**src/rtl/cva5_multi_fifo_pkg.sv**
```systemverilog
// cva5_multi_fifo_pkg: width helpers shared by the multi-channel FIFO and its channel queues (no ports)
package cva5_multi_fifo_pkg;
  function automatic int cnt_w(input int depth);
    return $clog2(depth + 1);
  endfunction
  function automatic int ptr_w(input int depth);
    return depth > 1 ? $clog2(depth) : 1;
  endfunction
endpackage

```
**src/rtl/cva5_fifo_channel.sv**
```systemverilog
// cva5_fifo_channel: one FWFT queue with flush, status flags and occupancy (clk, rst, potential_push, push, pop, flush, data_in -> data_out, valid, full, almost_full, count)
module cva5_fifo_channel
  import cva5_multi_fifo_pkg::*;
#(
  parameter int DATA_WIDTH = 32,
  parameter int FIFO_DEPTH = 4,
  parameter int ALMOST_FULL_THRESHOLD = FIFO_DEPTH - 1,
  parameter int CHANNEL = 0
) (
  input  logic                            clk,
  input  logic                            rst,
  input  logic                            potential_push,
  input  logic                            push,
  input  logic                            pop,
  input  logic                            flush,
  input  logic [DATA_WIDTH-1:0]           data_in,
  output logic [DATA_WIDTH-1:0]           data_out,
  output logic                            valid,
  output logic                            full,
  output logic                            almost_full,
  output logic [cnt_w(FIFO_DEPTH)-1:0]    count
);
  localparam int COUNT_W = cnt_w(FIFO_DEPTH);
  localparam int LOG2_DEPTH = ptr_w(FIFO_DEPTH);
  logic [COUNT_W-1:0] count_q, count_d;
  always_comb count_d = flush ? '0 : count_q + COUNT_W'(push) - COUNT_W'(pop);
  always_ff @(posedge clk) count_q <= rst ? '0 : count_d;
  assign count = count_q;
  assign valid = count_q != '0;
  assign full = count_q == COUNT_W'(FIFO_DEPTH);
  assign almost_full = count_q >= COUNT_W'(ALMOST_FULL_THRESHOLD);
  if (FIFO_DEPTH == 1) begin : g_reg
    logic [DATA_WIDTH-1:0] data_q;
    always_ff @(posedge clk) if (potential_push) data_q <= data_in;
    assign data_out = data_q;
  end else if (FIFO_DEPTH == 2) begin : g_shift
    logic [DATA_WIDTH-1:0] sr_q [2];
    always_ff @(posedge clk) begin
      if (push) begin
        sr_q[1] <= sr_q[0];
        sr_q[0] <= data_in;
      end
    end
    assign data_out = count_q[1] ? sr_q[1] : sr_q[0];
  end else begin : g_ram
    logic [LOG2_DEPTH-1:0] rd_q, rd_d, wr_q, wr_d;
    always_comb begin
      rd_d = flush ? '0 : rd_q + LOG2_DEPTH'(pop);
      wr_d = flush ? '0 : wr_q + LOG2_DEPTH'(push);
    end
    always_ff @(posedge clk) begin
      rd_q <= rst ? '0 : rd_d;
      wr_q <= rst ? '0 : wr_d;
    end
    lutram_1w_1r #(.WIDTH(DATA_WIDTH), .DEPTH(2 ** LOG2_DEPTH)) u_ram (
      .clk(clk),
      .waddr_i(wr_q),
      .raddr_i(rd_q),
      .ram_write_i(potential_push),
      .ram_data_i(data_in),
      .ram_data_o(data_out)
    );
  end
  a_overflow: assert property (@(posedge clk) disable iff (rst) (push | potential_push) |-> (!full | pop))
    else $error("cva5_multi_fifo: push while full without pop on channel %0d", CHANNEL);
  a_underflow: assert property (@(posedge clk) disable iff (rst) pop |-> valid)
    else $error("cva5_multi_fifo: pop while empty on channel %0d", CHANNEL);
  a_push_pp: assert property (@(posedge clk) disable iff (rst) push |-> potential_push)
    else $error("cva5_multi_fifo: push without potential_push on channel %0d", CHANNEL);
endmodule

```
**src/rtl/lutram_1w_1r.sv**
```systemverilog
// lutram_1w_1r: LUT RAM, one synchronous write port and one asynchronous read port (clk, waddr_i, raddr_i, ram_write_i, ram_data_i -> ram_data_o)
module lutram_1w_1r #(
  parameter int WIDTH = 32,
  parameter int DEPTH = 4
) (
  input  logic                     clk,
  input  logic [$clog2(DEPTH)-1:0] waddr_i,
  input  logic [$clog2(DEPTH)-1:0] raddr_i,
  input  logic                     ram_write_i,
  input  logic [WIDTH-1:0]         ram_data_i,
  output logic [WIDTH-1:0]         ram_data_o
);
  logic [WIDTH-1:0] ram_q [DEPTH];
  always_ff @(posedge clk) if (ram_write_i) ram_q[waddr_i] <= ram_data_i;
  assign ram_data_o = ram_q[raddr_i];
endmodule

```
**src/rtl/cva5_multi_fifo.sv**
```systemverilog
// cva5_multi_fifo: bank of NUM_CHANNELS independent FWFT queues (clk, rst, per-channel potential_push/push/pop/flush/data_in -> data_out/valid/full/almost_full/count)
module cva5_multi_fifo
  import cva5_multi_fifo_pkg::*;
#(
  parameter int NUM_CHANNELS = 3,
  parameter int DATA_WIDTH = 32,
  parameter int FIFO_DEPTH = 4,
  parameter int ALMOST_FULL_THRESHOLD = FIFO_DEPTH - 1
) (
  input  logic                                     clk,
  input  logic                                     rst,
  input  logic [NUM_CHANNELS-1:0]                  potential_push,
  input  logic [NUM_CHANNELS-1:0]                  push,
  input  logic [NUM_CHANNELS*DATA_WIDTH-1:0]       data_in,
  input  logic [NUM_CHANNELS-1:0]                  pop,
  input  logic [NUM_CHANNELS-1:0]                  flush,
  output logic [NUM_CHANNELS*DATA_WIDTH-1:0]       data_out,
  output logic [NUM_CHANNELS-1:0]                  valid,
  output logic [NUM_CHANNELS-1:0]                  full,
  output logic [NUM_CHANNELS-1:0]                  almost_full,
  output logic [NUM_CHANNELS*cnt_w(FIFO_DEPTH)-1:0] count
);
  localparam int COUNT_W = cnt_w(FIFO_DEPTH);
  for (genvar c = 0; c < NUM_CHANNELS; c++) begin : g_ch
    cva5_fifo_channel #(
      .DATA_WIDTH(DATA_WIDTH),
      .FIFO_DEPTH(FIFO_DEPTH),
      .ALMOST_FULL_THRESHOLD(ALMOST_FULL_THRESHOLD),
      .CHANNEL(c)
    ) u_ch (
      .clk(clk),
      .rst(rst),
      .potential_push(potential_push[c]),
      .push(push[c]),
      .pop(pop[c]),
      .flush(flush[c]),
      .data_in(data_in[c*DATA_WIDTH +: DATA_WIDTH]),
      .data_out(data_out[c*DATA_WIDTH +: DATA_WIDTH]),
      .valid(valid[c]),
      .full(full[c]),
      .almost_full(almost_full[c]),
      .count(count[c*COUNT_W +: COUNT_W])
    );
  end
endmodule
```
**config.mk**
```make
export PLATFORM = ihp-sg13g2
export DESIGN_NAME = cva5_multi_fifo
export DESIGN_NICKNAME = d
export VERILOG_FILES = /design/src/rtl/cva5_multi_fifo_pkg.sv /design/src/rtl/cva5_fifo_channel.sv /design/src/rtl/lutram_1w_1r.sv /design/src/rtl/cva5_multi_fifo.sv
export SDC_FILE = /design/constraint.sdc
export NUM_CORES = 1
export LEC_CHECK = 0
export BUFFER_PORTS_ARGS = -buffer_cell sg13g2_buf_2
export CAP_MARGIN = 20
export CORE_MARGIN = 24
export CORE_UTILIZATION = 55
export CTS_BUF_LIST = sg13g2_buf_16
export DETAILED_ROUTE_END_ITERATION = 7
export PLACE_DENSITY = 0.79
export SLEW_MARGIN = 15
export SYNTH_ARGS = -nofsm -noshare
export SYNTH_HDL_FRONTEND = slang
export SYNTH_SLANG_ARGS = --single-unit
```
**constraint.sdc**
```tcl
create_clock -name clk -period 1.1 [get_ports clk]
set_input_delay 0.055 -clock clk [delete_from_list [all_inputs] [get_ports clk]]
set_output_delay 0.055 -clock clk [all_outputs]
set_load 0.01 [all_outputs]
```
Yosys cells after proc, flatten, opt, wreduce, memory -nomap -nowiden
Memories as Yosys holds them, arrays and structs flattened. A register that Yosys moved wholly into a read port is not among the register bits.
Index checks and enable logic that the tools add are counted.
W data, S select, Z words.
{ "word_totals": {"output_inout_bits": 114, "ram_bits": 384, "wordCells": 45, "ff_bits": 21, "inputBits": 110, "mem_count": 3} }
{ "classes": {"n_reduce_logical": 6, "addsub": 12, "magnitude_cmp": 3, "n_mux": 9, "eq_ne": 3} }
{ "mem_list": {"columns": ["name", "depth", "word_bits", "read_ports", "rd_ports_with_merged_regs", "write_ports", "line_no", "text"], "rows": [
  ["g_ch[0].u_ch.g_ram.u_ram.ram_q", 4, 32, 1, 1, 1, "lutram_1w_1r.sv:13", "logic [WIDTH-1:0] ram_q [DEPTH];"],
  ["g_ch[1].u_ch.g_ram.u_ram.ram_q", 4, 32, 1, 1, 1, "lutram_1w_1r.sv:13", null],
  ["g_ch[2].u_ch.g_ram.u_ram.ram_q", 4, 32, 1, 1, 1, "lutram_1w_1r.sv:13", null]
]} }
{ "op_table": {"columns": ["cell", "n"], "rows": [
  ["$add A2 B1 Y2", 6],
  ["$add A3 B1 Y3", 3],
  ["$eq A3 B3 Y1 const B", 3],
  ["$ge A3 B2 Y1 const B", 3],
  ["$reduce_bool A3 Y1", 3],
  ["$sub A3 B1 Y3", 3],
  ["$mux W1", 6],
  ["$mux W2", 3],
  ["$reduce_or A2 Y1", 3]
]} }

Longest topological paths before layout
Gate-level depths: netlist (run 1).
{ "depth": {"ltp_word": 2, "mapped_depth": 6, "ltp_nobuf": 3} }

Hierarchy
Synthesis (run 1) repeated with hierarchy kept, for this count alone.
{ "hier_totals": {"hier_cells": 1074, "area_unflattened_um2": 32713.4} }
{ "modules_own_cells": {"columns": ["mod", "n_inst", "cells_per_inst", "area_per_inst_um2", "seq_area_each_um2"], "rows": [
  ["lutram_1w_1r", 3, 317, 10211.4, 6270.6],
  ["cva5_fifo_channel", 3, 41, 693.0, 342.9]
]} }

Worst setup path before layout (run 1)
OpenSTA, ideal clock, no wires.
{ "synth_path": {"path_kind": "register to register", "startpoint": "register g_ch[1].u_ch.g_ram.wr_q[0]", "endpoint": "memory g_ch[1].u_ch.g_ram.u_ram.ram_q[1][10]", "stages_incl_launch_ff": 6, "setup_time_ns": 0.122, "period_less_slack_ns": 0.966, "n_path_buf": 2, "arrival_time_ns": 0.844, "setup_slack_ns": 0.134, "required_ns": 0.978, "cell_sequence": "dfrbpq_1 -> buf_16 -> inv_8 -> nor3_2 -> buf_8 -> mux2_1"} }
{ "synth_lines": {"columns": ["element", "line_no", "text"], "rows": [
  ["start: declaration", "cva5_fifo_channel.sv:46", "logic [LOG2_DEPTH-1:0] rd_q, rd_d, wr_q, wr_d;"],
  ["start signal: assignment", "cva5_fifo_channel.sv:53", "wr_q <= rst ? '0 : wr_d;"],
  ["end: declaration", "lutram_1w_1r.sv:13", null]
]} }
No word-level cell before the write port.

==> results of run 1 <==
==> layer usage <==
| metal | vias up | track usage |
|---|---|---|
| Metal4 | 0 | 0 |
| Metal3 | 47 | 0.1367 |
| Metal1 | 5676 | - |
| Metal5 | - | 0 |
| Metal2 | 4778 | 0.2304 |
==> stage by stage <==
step	hold WS [ns]	worst slack, ns	util	total power [mW]	TNS (ns)
CTS	0.01377	-0.05813	0.7443	40.70	-0.6628
floorplan	0.1693	0.1341	-	26.08	0
finish	0.04726	-0.01222	0.7488	40.63	-0.03015
global placement	0.2708	0.1167	0.6565	27.35	0
global route	0.02212	-0.09545	0.7488	41.82	-3.773
detailed placement	0.2736	0.08459	0.6565	27.50	0
==> cells in the mapped netlist <==
master and number:
dfrbpq_1 405, mux2_1 390, mux4_1 96, buf_1 29, nor2_1 28, buf_2 26
buf_8 21, and2_1 12, xnor2_1 11, buf_4 9, nor2b_1 8, xor2_1 7
nand2_1 6, nand3_1 6, nor3_2 6, or2_1 5, a22oi_1 4, nand2b_1 3
inv_1 2, inv_2 2, inv_8 2, mux2_2 2, a21o_1 1, buf_16 1
tiehi 1
==> power breakdown <==
part	switching (mW)	internal, mW
clock network	4.28	8.59
registers	0.834	22.9
logic	1.46	2.60
total	6.57	34.1
==> registers in the layout (all words and copies together), names as in the netlist <==
name	flops
g_ch.u_ch.g_ram.wr_q	6
g_ch.u_ch.count	9
g_ch.u_ch.g_ram.u_ram.ram_q	384
g_ch.u_ch.g_ram.rd_q	6
==> tightest hold or removal path: cells and delay by family <==
kind	cells	cell delay, ns
simple gates	1	0.03
xor+xnor	1	0.09
buf+inv	1	0.11
==> cell families after synthesis <==
family                 share of synthesized area
AO/OA/AOI/OAI                           0.001712
XOR/XNOR                                0.007973
other                                  0.0002215
buffers and inverters                    0.03599
AND/OR/NAND/NOR                          0.01993
multiplexers                              0.3288
flip-flops                                0.6054
==> worst min-delay path by stage <==
stage / end / from / slack [ns] / cells after the start
after floorplan: g_ch[0].u_ch.g_ram.rd_q[0] / pop[0] / 0.17 / 2
after global placement: g_ch[0].u_ch.g_ram.u_ram.ram_q[1][17] / data_in[17] / 0.27 / 2
after detailed placement: g_ch[0].u_ch.g_ram.u_ram.ram_q[3][2] / data_in[2] / 0.27 / 2
after CTS: g_ch[1].u_ch.g_ram.wr_q[0] / push[1] / 0.01 / 3
after global routing: g_ch[1].u_ch.g_ram.wr_q[0] / push[1] / 0.02 / 3
final: g_ch[1].u_ch.g_ram.wr_q[0] / push[1] / 0.05 / 3
==> final cells by class <==
class	instances	area, µm²	share of cell area
clock buffers	65	2948	0.06780
clock inverters	1	10.89	0.0002504
inverters	6	61.69	0.001419
multi-input cells	585	11740	0.2701
flip-flops and latches	405	19850	0.4565
tie cells	405	2939	0.06760
repair buffers	446	5928	0.1363
==> what timing repair did <==
action | CTS | global route
hold buffers | 101 | 0
hold endpoints to repair | 387 | 0
gates resized for setup | 44 | 21
setup endpoints to repair | 85 | 89
setup buffers | 10 | 3
pin swaps | 0 | 1
gates cloned | 0 | 0
==> results.txt, run 1 <==
- Status: finished, violations left
* Violated checks: negative setup slack
* Number of buffers and inverters on the critical path: 3
- Fraction of layout cells with a size suffix above 1: 0.2112
- Max VDD drop: between 15000 and 20000 µV
- The tool flagged a number of max-cap violations equal to 0.
- Global-route congestion overflow total: 0
- The share of synthesized area in the top cell type comes to 0.6054.
- The detailed router finished its first iteration with around 460 violations.
- dfrbpq_1 takes more of the synthesized area than any other cell.
- Final Max Slew Viols: 0
- Antenna violations before repair: 0
- Global-route wire length before repair: just under 90000 µm
- Non-filler cells, final: around 1900
- The die is about 290 µm tall.
- For this run, the top clock speed supported by timing is between 800 and 900 MHz.
* Number of max-fanout violations in the final report: 0
- Row generation in the floorplan step produced 63 rows.
* Final nets: 2019
- The pre-antenna-repair detailed-routing pass consisted of 4 iterations.
- Largest fanout of any net on the critical path: 7
* Levels on crit path: 4
- Data on the critical path is required at its endpoint by approximately 1.0 ns.
- The slowest stage of the critical path is the mux4_1 cell.
- Walking the worst path, the cells encountered are buf_16, buf_16, mux4_1, buf_2.
- After detailed routing, the number of remaining DRC violations is 0.
- Arrival time of data at the critical path endpoint: about 1.1 ns
- Static Leak: 1340 nW
- The floorplan step defined a core boundary enclosing slightly below 60000 µm².
- For this design the top-level I/O count stands at roughly 220.
* Layout overhead on the synthesized area: 32.69%
- Cell at the root of the clock tree: buf_16
- The library cell used most frequently in the layout, excluding fill and tap cells, is tiehi.
* Top routing layer in use: Metal4
- In this run the critical register-to-register path is captured at g_ch[1].u_ch.g_ram.u_ram.ram_q[2][16].
- Overall routing resource usage: 0.08940
- Initial cell density of the core: 0.5644
- Die extent in x: roughly 290 µm
- Once detail routing completed, the nets flagged for antenna violations numbered 0.
- Syn_area_per_cell: just over 30 µm²
* Total number of clock tree sinks: between 400 and 500
* Largest net degree at the start of global routing: 9
- The number of antenna diodes in the final layout is 0.
- Type of the worst min-delay path: primary input to flop
- Setup repair after global routing could not meet its margin everywhere.
- STA classifies the critical path endpoint as a primary output.
- End point of the critical path: data_out[37]
- The kind of cell with the highest combined delay along the critical path is buffers and inverters.
* Sequential share of the synthesized area: 0.6054
* Quantity of I/O buffers inserted on ports: around 220
* Metal2 routed wirelength after detailed routing: 33860 µm
- Cell count after placement: about 1700
- H-tree depth: 3
* Critical Path Start Type: flop
- Via count of the first global-routing pass: 12060
- Count of distinct cell types in the synthesized netlist: 25
- Counting I/O delays and the setup requirement, the final critical path takes ~1.1 ns.
* Finished layout cell area: 43480 µm²
- Detailed placement ended at an HPWL of about 43000 µm.
* Setup WS post-layout: -0.01222 ns
- The setup check on the worst reg-to-reg path leaves a slack of around 0.11 ns.
- Worst reg2reg path startpoint: g_ch[1].u_ch.g_ram.wr_q[1]
- Die footprint: roughly 85000 µm²
* Clock Pin Slew Worst Setup and Hold Paths: around 0.02 ns
- Measured in cells, the most critical reg-to-reg path has a length of 4.
- Detailed Route WL: between 50000 and 60000 µm
- At the pin with the least slew margin, the transition time is 0.2267 ns.
- Num CTS Buffers: 60
* Cell repeated most along the worst path: buf_16
- CP startpoint: g_ch[1].u_ch.g_ram.rd_q[0]
- Tightest slew margin relative to the limit: 0.9096
- Post-Route Skew: between 0.008 and 0.009 ns
- CTS tree: built
- Number of fillers in the final layout: slightly above 2000
* Final Cycle Share: 1.011
* Pwr/cell area: approximately 930 nW/µm²
- Highest-count cells in the layout ignoring fill and taps: tiehi (405), dfrbpq_1 (399), mux2_1 (390)
- After detailed routing, the Metal3 layer carries between 20000 and 25000 µm of wire.
* Synthesized area: between 30000 and 40000 µm²
* Endpoints failing setup: 4
* Synth Warn #: 1
- The synthesized design contains approximately 400 register bits.
- Deepest clock path buffer count: 3
- The final route contains about 11000 vias.
- Area contributors post-synth: dfrbpq_1 (61%), mux2_1 (22%), mux4_1 (11%)
- Count of final hold-check violations: 0
- The largest single stage delay on the critical path is around 0.27 ns.
- Well-Tap Cells: 0
- The later pin in the worst-skew pair is clocked with a latency of 0.28 ns.
- Number of vias per cell: around 5.5
- Dividing the detail-routed wire length by the instance count gives a little over 30 µm.
* Gate Count Post-Synth: 1083
- Routability congestion estimate: ~0.55
* Routed Metal4 length: 446 µm
- Start-to-end type of the worst setup path: flop to primary output
- Post-place instance area: roughly 38000 µm²
No activity file was read; power rests on OpenSTA's default activity.
==> inputs of run 2 (changes only) <==
Settings changed: TNS_END_PERCENT set to 10.
==> run 2 against run 1 <==
Effect of this change: the flow still finishes with violations (negative setup slack); register-to-register slack worse by 0.04 ns; critical path type unchanged; clock skew about the same; critical path depth unchanged; clock power about the same.
==> results.txt, run 2 (synthesis gave the netlist of run 1 again) <==
* Global-route congestion overflow total: 0 (unchanged)
* Deepest clock path buffer count: 3 (unchanged)
- The cell area after placement came to 38120 µm² (unchanged).
- Start-to-end type of the worst setup path: flop to primary output
- The TritonCTS buffer count is 60 (unchanged).
- The worst hold slack across all endpoints was 0.04702 ns (-0.0002449 ns).
- Status: finished, violations left
* Number of vias per cell: 5.466 (-0.43%)
- The count of pins on the block boundary is 224 (unchanged).
- Wire length per cell: 30.58 µm (-0.89%)
- Total number of clock tree sinks: 405 (unchanged)
- The worst endpoint data arrival time came to 1.05 ns (about the same).
* Sink of the worst hold path: g_ch[1].u_ch.g_ram.wr_q[0]
- Count of max-cap constraint violations: 0 (unchanged)
- Well-Tap Cells: 0 (unchanged)
* Final Cycle Share: 1.006 (-0.004820)
- The routed wire length on Metal4 came to 350 µm (-22%).
* Hold Path Stages: 3 (unchanged)
- Slew at the pin closest to its max-slew limit: 0.2237 ns (-0.002971 ns)
* Register Area: 19850 µm² (about the same)
* Max VDD drop: 12010 µV (-22%)
- The highest clock rate is 903.4 MHz (+0.48%).
- Depth of the worst register-to-register path: 4 (unchanged)
- H-tree depth: 3 (unchanged)
- The area of all placed cells without fillers came to 43200 µm² (-0.64%).
* Worst setup slack for register-to-register paths: 0.07 ns (-0.04 ns)
- The worst clock skew on the final layout was 0.007826 ns (-0.0002150 ns).
- Metal2 routed wirelength after detailed routing: 33390 µm (-1.4%)
* Cell at the root of the clock tree: buf_16
* Detailed Route WL: 58260 µm (-1.3%)
- The die area is 85320 µm² (unchanged).
- Element type at the critical path end: primary output
* Endpoints failing setup: 2 (-2)
- The number of nets in the layout is 2011 (-0.40%).
* Most common library cell in the layout ignoring fill and taps: tiehi
- The first-pass GRT wire length came to 88000 µm (-1.1%).
* HP Start: push[1]
* Multi-input gate area: 11740 µm² (unchanged)
- Highest-count cells in the layout ignoring fill and taps: tiehi (405), dfrbpq_1 (401), mux2_1 (390)
* Tightest slew margin relative to the limit: 0.9108 (+0.001185)
- Total via count after detailed routing: 10410 (-0.85%)
- Final antenna-violating net count: 0 (unchanged)
* Initial cell density of the core: 0.5644 (unchanged)
* Count of standard-cell rows: 63 (unchanged)
- Largest net degree at the start of global routing: 9 (unchanged)
* Antenna violations before repair: 0 (unchanged)
- Pwr/cell area: 938.8 nW/µm² (+0.47%)
* Clock insertion delay at the later pin of the skew report: 0.28 ns (about the same)
- The sum of net half-perimeters after detailed placement was 43160 µm (unchanged).
- Largest fanout of any net on the critical path: 7 (unchanged)
* Fraction of layout cells with a size suffix above 1: 0.2068 (-0.004362)
* Unrepaired setup endpoints after global routing: yes
- The startpoint identified for the worst register-to-register timing path is g_ch[1].u_ch.g_ram.wr_q[0].
* Total design power: 40.56 mW (-0.17%)
* CTS tree: built
* Overall routing resource usage: 0.08830 (-0.001104)
- Setup WS post-layout: -0.006916 ns (+0.005302 ns)
- Counting flops per register, the top entry is g_ch.u_ch.g_ram.u_ram.ram_q.
- Antenna diode count: 0 (unchanged)
* Die extent in x: 292.1 µm (unchanged)
- The final-report hold violation count was 0 (unchanged).
* Die outline height: 292.1 µm (unchanged)
- Worst endpoint required time: 1.04 ns (about the same)
* Clock Pin Slew Worst Setup and Hold Paths: 0.02 ns (about the same)
* Number of fillers in the final layout: 2077 (+1.7%)
- Routability congestion estimate: 0.5485 (unchanged)
- The first-iteration detailed-routing DRC count was 448 (-1.8%).
- Type of the worst min-delay path: primary input to flop
- The number of flip-flops in the largest register is 384 (unchanged).
- Critical Path Start Type: flop
- From synthesis to final layout, the design area changed by 31.83%.
- Core Area: 58070 µm² (unchanged)
* Capture instance of the worst register-to-register path: g_ch[1].u_ch.g_ram.u_ram.ram_q[3][20]
* Iteration count of the initial detailed-routing pass: 4 (unchanged)
- Violated checks: negative setup slack
- Min Clock Period, post-route: 1.107 ns (-0.005302 ns)
* Detail Route Metal3 WL: 24520 µm (-0.83%)
- Quantity of I/O buffers inserted on ports: 223 (unchanged)
- Static Leak: 1346 nW (+0.42%)
* Via count of the first global-routing pass: 11990 (-0.57%)
* Number of max-fanout violations in the final report: 0 (unchanged)
* Setup total negative slack: -0.01206 ns (+0.01809 ns)
- The number of pins with negative max-slew slack in the final report was 0 (unchanged).
* DR DRC count: 0 (unchanged)
==> run 2: cell types whose count changed in the layout (fill, tap and decap cells not counted) <==
cell	before	now
buf_8	37	33
buf_16	81	77
dfrbpq_1	399	401
dfrbpq_2	6	4
==> run 2: report_power, final <==
group	total, mW	internal (mW)	switching [mW]
sequential	23.7	22.9	0.830
combinational	4.00	2.56	1.44
clock	12.9	8.59	4.27
total	40.6	34.0	6.54
==> run 2: worst max-delay path by stage <==
stage | from | to | slack [ns] | depth (start not counted)
after global placement | g_ch[1].u_ch.g_ram.wr_q[0] | g_ch[1].u_ch.g_ram.u_ram.ram_q[3][12] | 0.12 | 4
after global routing | g_ch[1].u_ch.g_ram.rd_q[0] | data_out[33] | -0.1 | 4
after floorplan | g_ch[1].u_ch.g_ram.wr_q[0] | g_ch[1].u_ch.g_ram.u_ram.ram_q[1][10] | 0.13 | 5
after detailed placement | g_ch[1].u_ch.g_ram.wr_q[0] | g_ch[1].u_ch.g_ram.u_ram.ram_q[3][13] | 0.08 | 4
after CTS | g_ch[0].u_ch.g_ram.rd_q[0] | data_out[7] | -0.08 | 3
final | g_ch[1].u_ch.g_ram.rd_q[0] | data_out[33] | -0.007 | 4
==> run 2: area by class of cell <==
| type | instances | area share |
|---|---|---|
| tie cells | 405 | 0.06803 |
| repair buffers | 438 | 0.1308 |
| flip-flops and latches | 405 | 0.4594 |
| multi-input cells | 585 | 0.2718 |
| inverters | 6 | 0.001428 |
| clock buffers | 65 | 0.06824 |
| clock inverters | 1 | 0.0002520 |
==> run 2: what timing repair did <==
action,in CTS,in global routing
setup buffers,2,2
hold endpoints to repair,387,0
resized for setup,33,11
endpoints found under the setup margin,85,88
pin swaps,0,0
hold buffers,101,0
==> run 2: metal layers <==
layer	share of wire	vias up	track usage
Metal2	0.57	4725	0.2260
Metal1	-	5656	-
Metal3	0.42	31	0.1363
Metal5	0	-	0
Metal4	0.0060	0	0
==> run 2: critical path, stage by stage, from the launching register on <==
cell	delay (ns)
dfrbpq_2	0.21
buf_16	0.10
buf_16	0.08
mux4_1	0.26
buf_2	0.11
==> run 2: per-stage QoR <==
step | util | setup WS, ns | instances
after floorplan | - | 0.1341 | 1487
after global placement | 0.6565 | 0.1167 | 1734
after detailed placement | 0.6565 | 0.08459 | 1734
after CTS | 0.7408 | -0.08087 | 1903
after global routing | 0.7440 | -0.09545 | 1905
final | 0.7440 | -0.006916 | 1905
==> inputs of run 3 (changes only) <==
==> constraint.sdc (replaced) <==
create_clock -name clk -period 1.1 [get_ports clk]
set_input_delay 0.33 -clock clk [delete_from_list [all_inputs] [get_ports clk]]
set_output_delay 0.33 -clock clk [all_outputs]
set_load 0.01 [all_outputs]
==> run 3 against run 2 <==
Effect of this change: combinational power shrank 5%; critical path depth stayed put; worst hold slack better by 0.22 ns; critical path type unchanged; the run still ends with negative setup slack unresolved; fmax shrank 19%; via count shrank 3.2%; first-iteration DRC count shrank 13%.
==> results.txt, run 3 (synthesis gave the netlist of run 1 again) <==
- Status: finished, violations left
- The checks that failed: negative setup slack.
- The setup TNS is -20.68 ns (-20.66 ns).
* Depth of the worst register-to-register path: 5 (+1)
* Slew at the pin closest to its max-slew limit: 0.2635 ns (+0.03970 ns)
- The first-iteration detailed-routing DRC count came to 390 (-13%).
- The number of diodes added for antenna fixing is 0 (unchanged).
- Worst reg2reg path startpoint: g_ch[1].u_ch.g_ram.wr_q[0]
- The maximum clock path buffer count came to 3 (unchanged).
* Endpoints failing setup: 98 (+96)
- TritonCTS built the clock tree.
- Num CTS Buffers: 60 (unchanged)
- Global-route wire length before repair: 86100 µm (-2.2%)
- Start-to-end type of the worst setup path: flop to primary output
- Die extent in x: 292.1 µm (unchanged)
- Final antenna-violating net count: 0 (unchanged)
* Fraction of layout cells with a size suffix above 1: 0.2282 (+0.02135)
- The register area was 19860 µm² (about the same).
- The wire length per cell is 31.40 µm (+2.7%).
- Iteration count of the initial detailed-routing pass: 4 (unchanged)
- Number of vias per cell: 5.569 (+1.9%)
* Critical Path Start Type: flop
- The number of remaining DRC errors was 0 (unchanged).
* Via count of the first global-routing pass: 11590 (-3.3%)
- The worst clock skew on the final layout was 0.005548 ns (-0.002279 ns).
- The final core utilization was 0.7257 (-0.01837).
* Type of the worst min-delay path: primary input to flop
- Worst setup slack for register-to-register paths: 0.10 ns (+0.03 ns)
* Routability congestion estimate: 0.5496 (+0.20%)
* Quantity of I/O buffers inserted on ports: 223 (unchanged)
- The minimum setup slack in the final design was -0.2633 ns (-0.2564 ns).
* Post-place instance area: 38880 µm² (+2.0%)
- The period utilization is 1.239 (+0.2331).
- Max FFs per register: 384 (unchanged)
* End point of the critical path: data_out[46]
* Total design power: 40.40 mW (-0.41%)
- Antenna violations before repair: 0 (unchanged)
* Global-route congestion overflow total: 0 (unchanged)
- Detailed Route WL: 56830 µm (-2.5%)
- The number of placement rows came to 63 (unchanged).
- H-tree depth: 3 (unchanged)
- Arrival time of data at the critical path endpoint: 1.03 ns (-0.02 ns)
- The library cells used most frequently in the layout, excluding fill and tap cells, are tiehi (405), dfrbpq_1 (397), mux2_1 (390).
* Number of max-fanout violations in the final report: 0 (unchanged)
* Min Clock Period, post-route: 1.363 ns (+0.2564 ns)
- Final nets: 1916 (-4.7%)
* Detail Placement HPWL: 43440 µm (+0.64%)
* Multi-input gate area: 11760 µm² (about the same)
* Element type at the critical path end: primary output
- The area growth from synthesis to layout is 28.58%.
- The cell sitting at the root of the clock tree is a buf_16.
- The count of pins on the block boundary was 224 (unchanged).
- More flip-flops sit in one register than any other, and that register is g_ch.u_ch.g_ram.u_ram.ram_q.
- The area of the core is 58070 µm² (unchanged).
- The clock transition at the register clock pins on the worst setup and hold paths after CTS was 0.02 ns (about the same).
- The library cell used most frequently in the layout, excluding fill and tap cells, is tiehi.
- The power per cell area came to 958.7 nW/µm² (+2.1%).
- The highest clock rate came to 733.5 MHz (-19%).
- The critical path required time came to 0.77 ns (-0.27 ns).
- Clock insertion delay at the later pin of the skew report: 0.28 ns (about the same)
* Static Leak: 1375 nW (+2.2%)
- Count of max-cap constraint violations: 0 (unchanged)
- The area of all placed cells without fillers is 42140 µm² (-2.5%).
* Well-Tap Cells: 0 (unchanged)
- The die area was 85320 µm² (unchanged).
* Overall routing resource usage: 0.08618 (-0.002119)
* Die outline height: 292.1 µm (unchanged)
- Final Max Slew Viols: 0 (unchanged)
- Largest net degree at the start of global routing: 9 (unchanged)
* Total via count after detailed routing: 10080 (-3.2%)
- The endpoint identified for the worst register-to-register timing path is g_ch[1].u_ch.g_ram.u_ram.ram_q[1][31].
- Total number of clock tree sinks: 405 (unchanged)
- Tightest slew margin relative to the limit: 0.8949 (-0.01583)
- The worst-case vdd ir drop came to 20450 µV (+70%).
- Unrepaired setup endpoints after global routing: yes
- The final-report hold violation count is 0 (unchanged).
- Number of fillers in the final layout: 2246 (+8.1%)
- Tracing the worst setup path back leads to its startpoint at g_ch[1].u_ch.g_ram.rd_q[0].
- Initial cell density of the core: 0.5644 (unchanged)
* Largest fanout of any net on the critical path: 5 (-2)
- Minimum hold slack: 0.2647 ns (+0.2177 ns)
-- run 3: power by group --
part | switching, mW | internal (mW) | total (mW)
logic | 1.40 | 2.42 | 3.82
clock network | 4.28 | 8.59 | 12.9
registers | 0.830 | 22.9 | 23.7
total | 6.51 | 33.9 | 40.4
-- run 3: worst min-delay path by stage --
stage                                          startpoint                                    end  slack, ns  depth (start not counted)
detailed placement  g_ch[1].u_ch.g_ram.u_ram.ram_q[0][14]  g_ch[1].u_ch.g_ram.u_ram.ram_q[0][14]       0.31                          1
global route                                  data_in[77]  g_ch[2].u_ch.g_ram.u_ram.ram_q[2][13]       0.23                          2
global placement    g_ch[1].u_ch.g_ram.u_ram.ram_q[1][22]  g_ch[1].u_ch.g_ram.u_ram.ram_q[1][22]       0.31                          1
CTS                                           data_in[60]  g_ch[1].u_ch.g_ram.u_ram.ram_q[2][28]       0.22                          2
floorplan           g_ch[1].u_ch.g_ram.u_ram.ram_q[1][10]  g_ch[1].u_ch.g_ram.u_ram.ram_q[1][10]       0.30                          1
finish                                        data_in[60]  g_ch[1].u_ch.g_ram.u_ram.ram_q[2][28]       0.26                          2
-- run 3: critical path, stage by stage, from the launching register on --
cell	delay [ns]
dfrbpq_2	0.21
buf_8	0.11
buf_8	0.08
mux4_1	0.25
buf_2	0.11
-- run 3: timing repair --
item | 4_1_cts | 5_1_grt
resized for setup | 29 | 3
setup endpoints to repair | 105 | 104
setup buffers | 2 | 2
hold buffers | 0 | 0
pin swaps | 2 | 0
-- run 3: cell type report --
class / instances / share of cell area
sequential: 405 / 0.4712
multi-input combinational: 585 / 0.2790
timing repair buffer: 343 / 0.1084
clock buffer: 65 / 0.06997
tie: 405 / 0.06976
inverter: 6 / 0.001464
clock inverter: 1 / 0.0002584
-- run 3: per-stage QoR --
step / std cells / setup slack (ns)
floorplan: 1487 / 0.02797
global placement: 1740 / -0.02191
detailed placement: 1740 / -0.04728
CTS: 1808 / -0.3138
global route: 1810 / -0.3435
finish: 1810 / -0.2633
-- run 3: per-layer routing --
metal,up-vias,track usage,routed length [µm]
Metal5,-,0,0
Metal4,0,0.0001006,386
Metal3,62,0.1372,24900
Metal2,4547,0.2152,31540
Metal1,5470,-,-
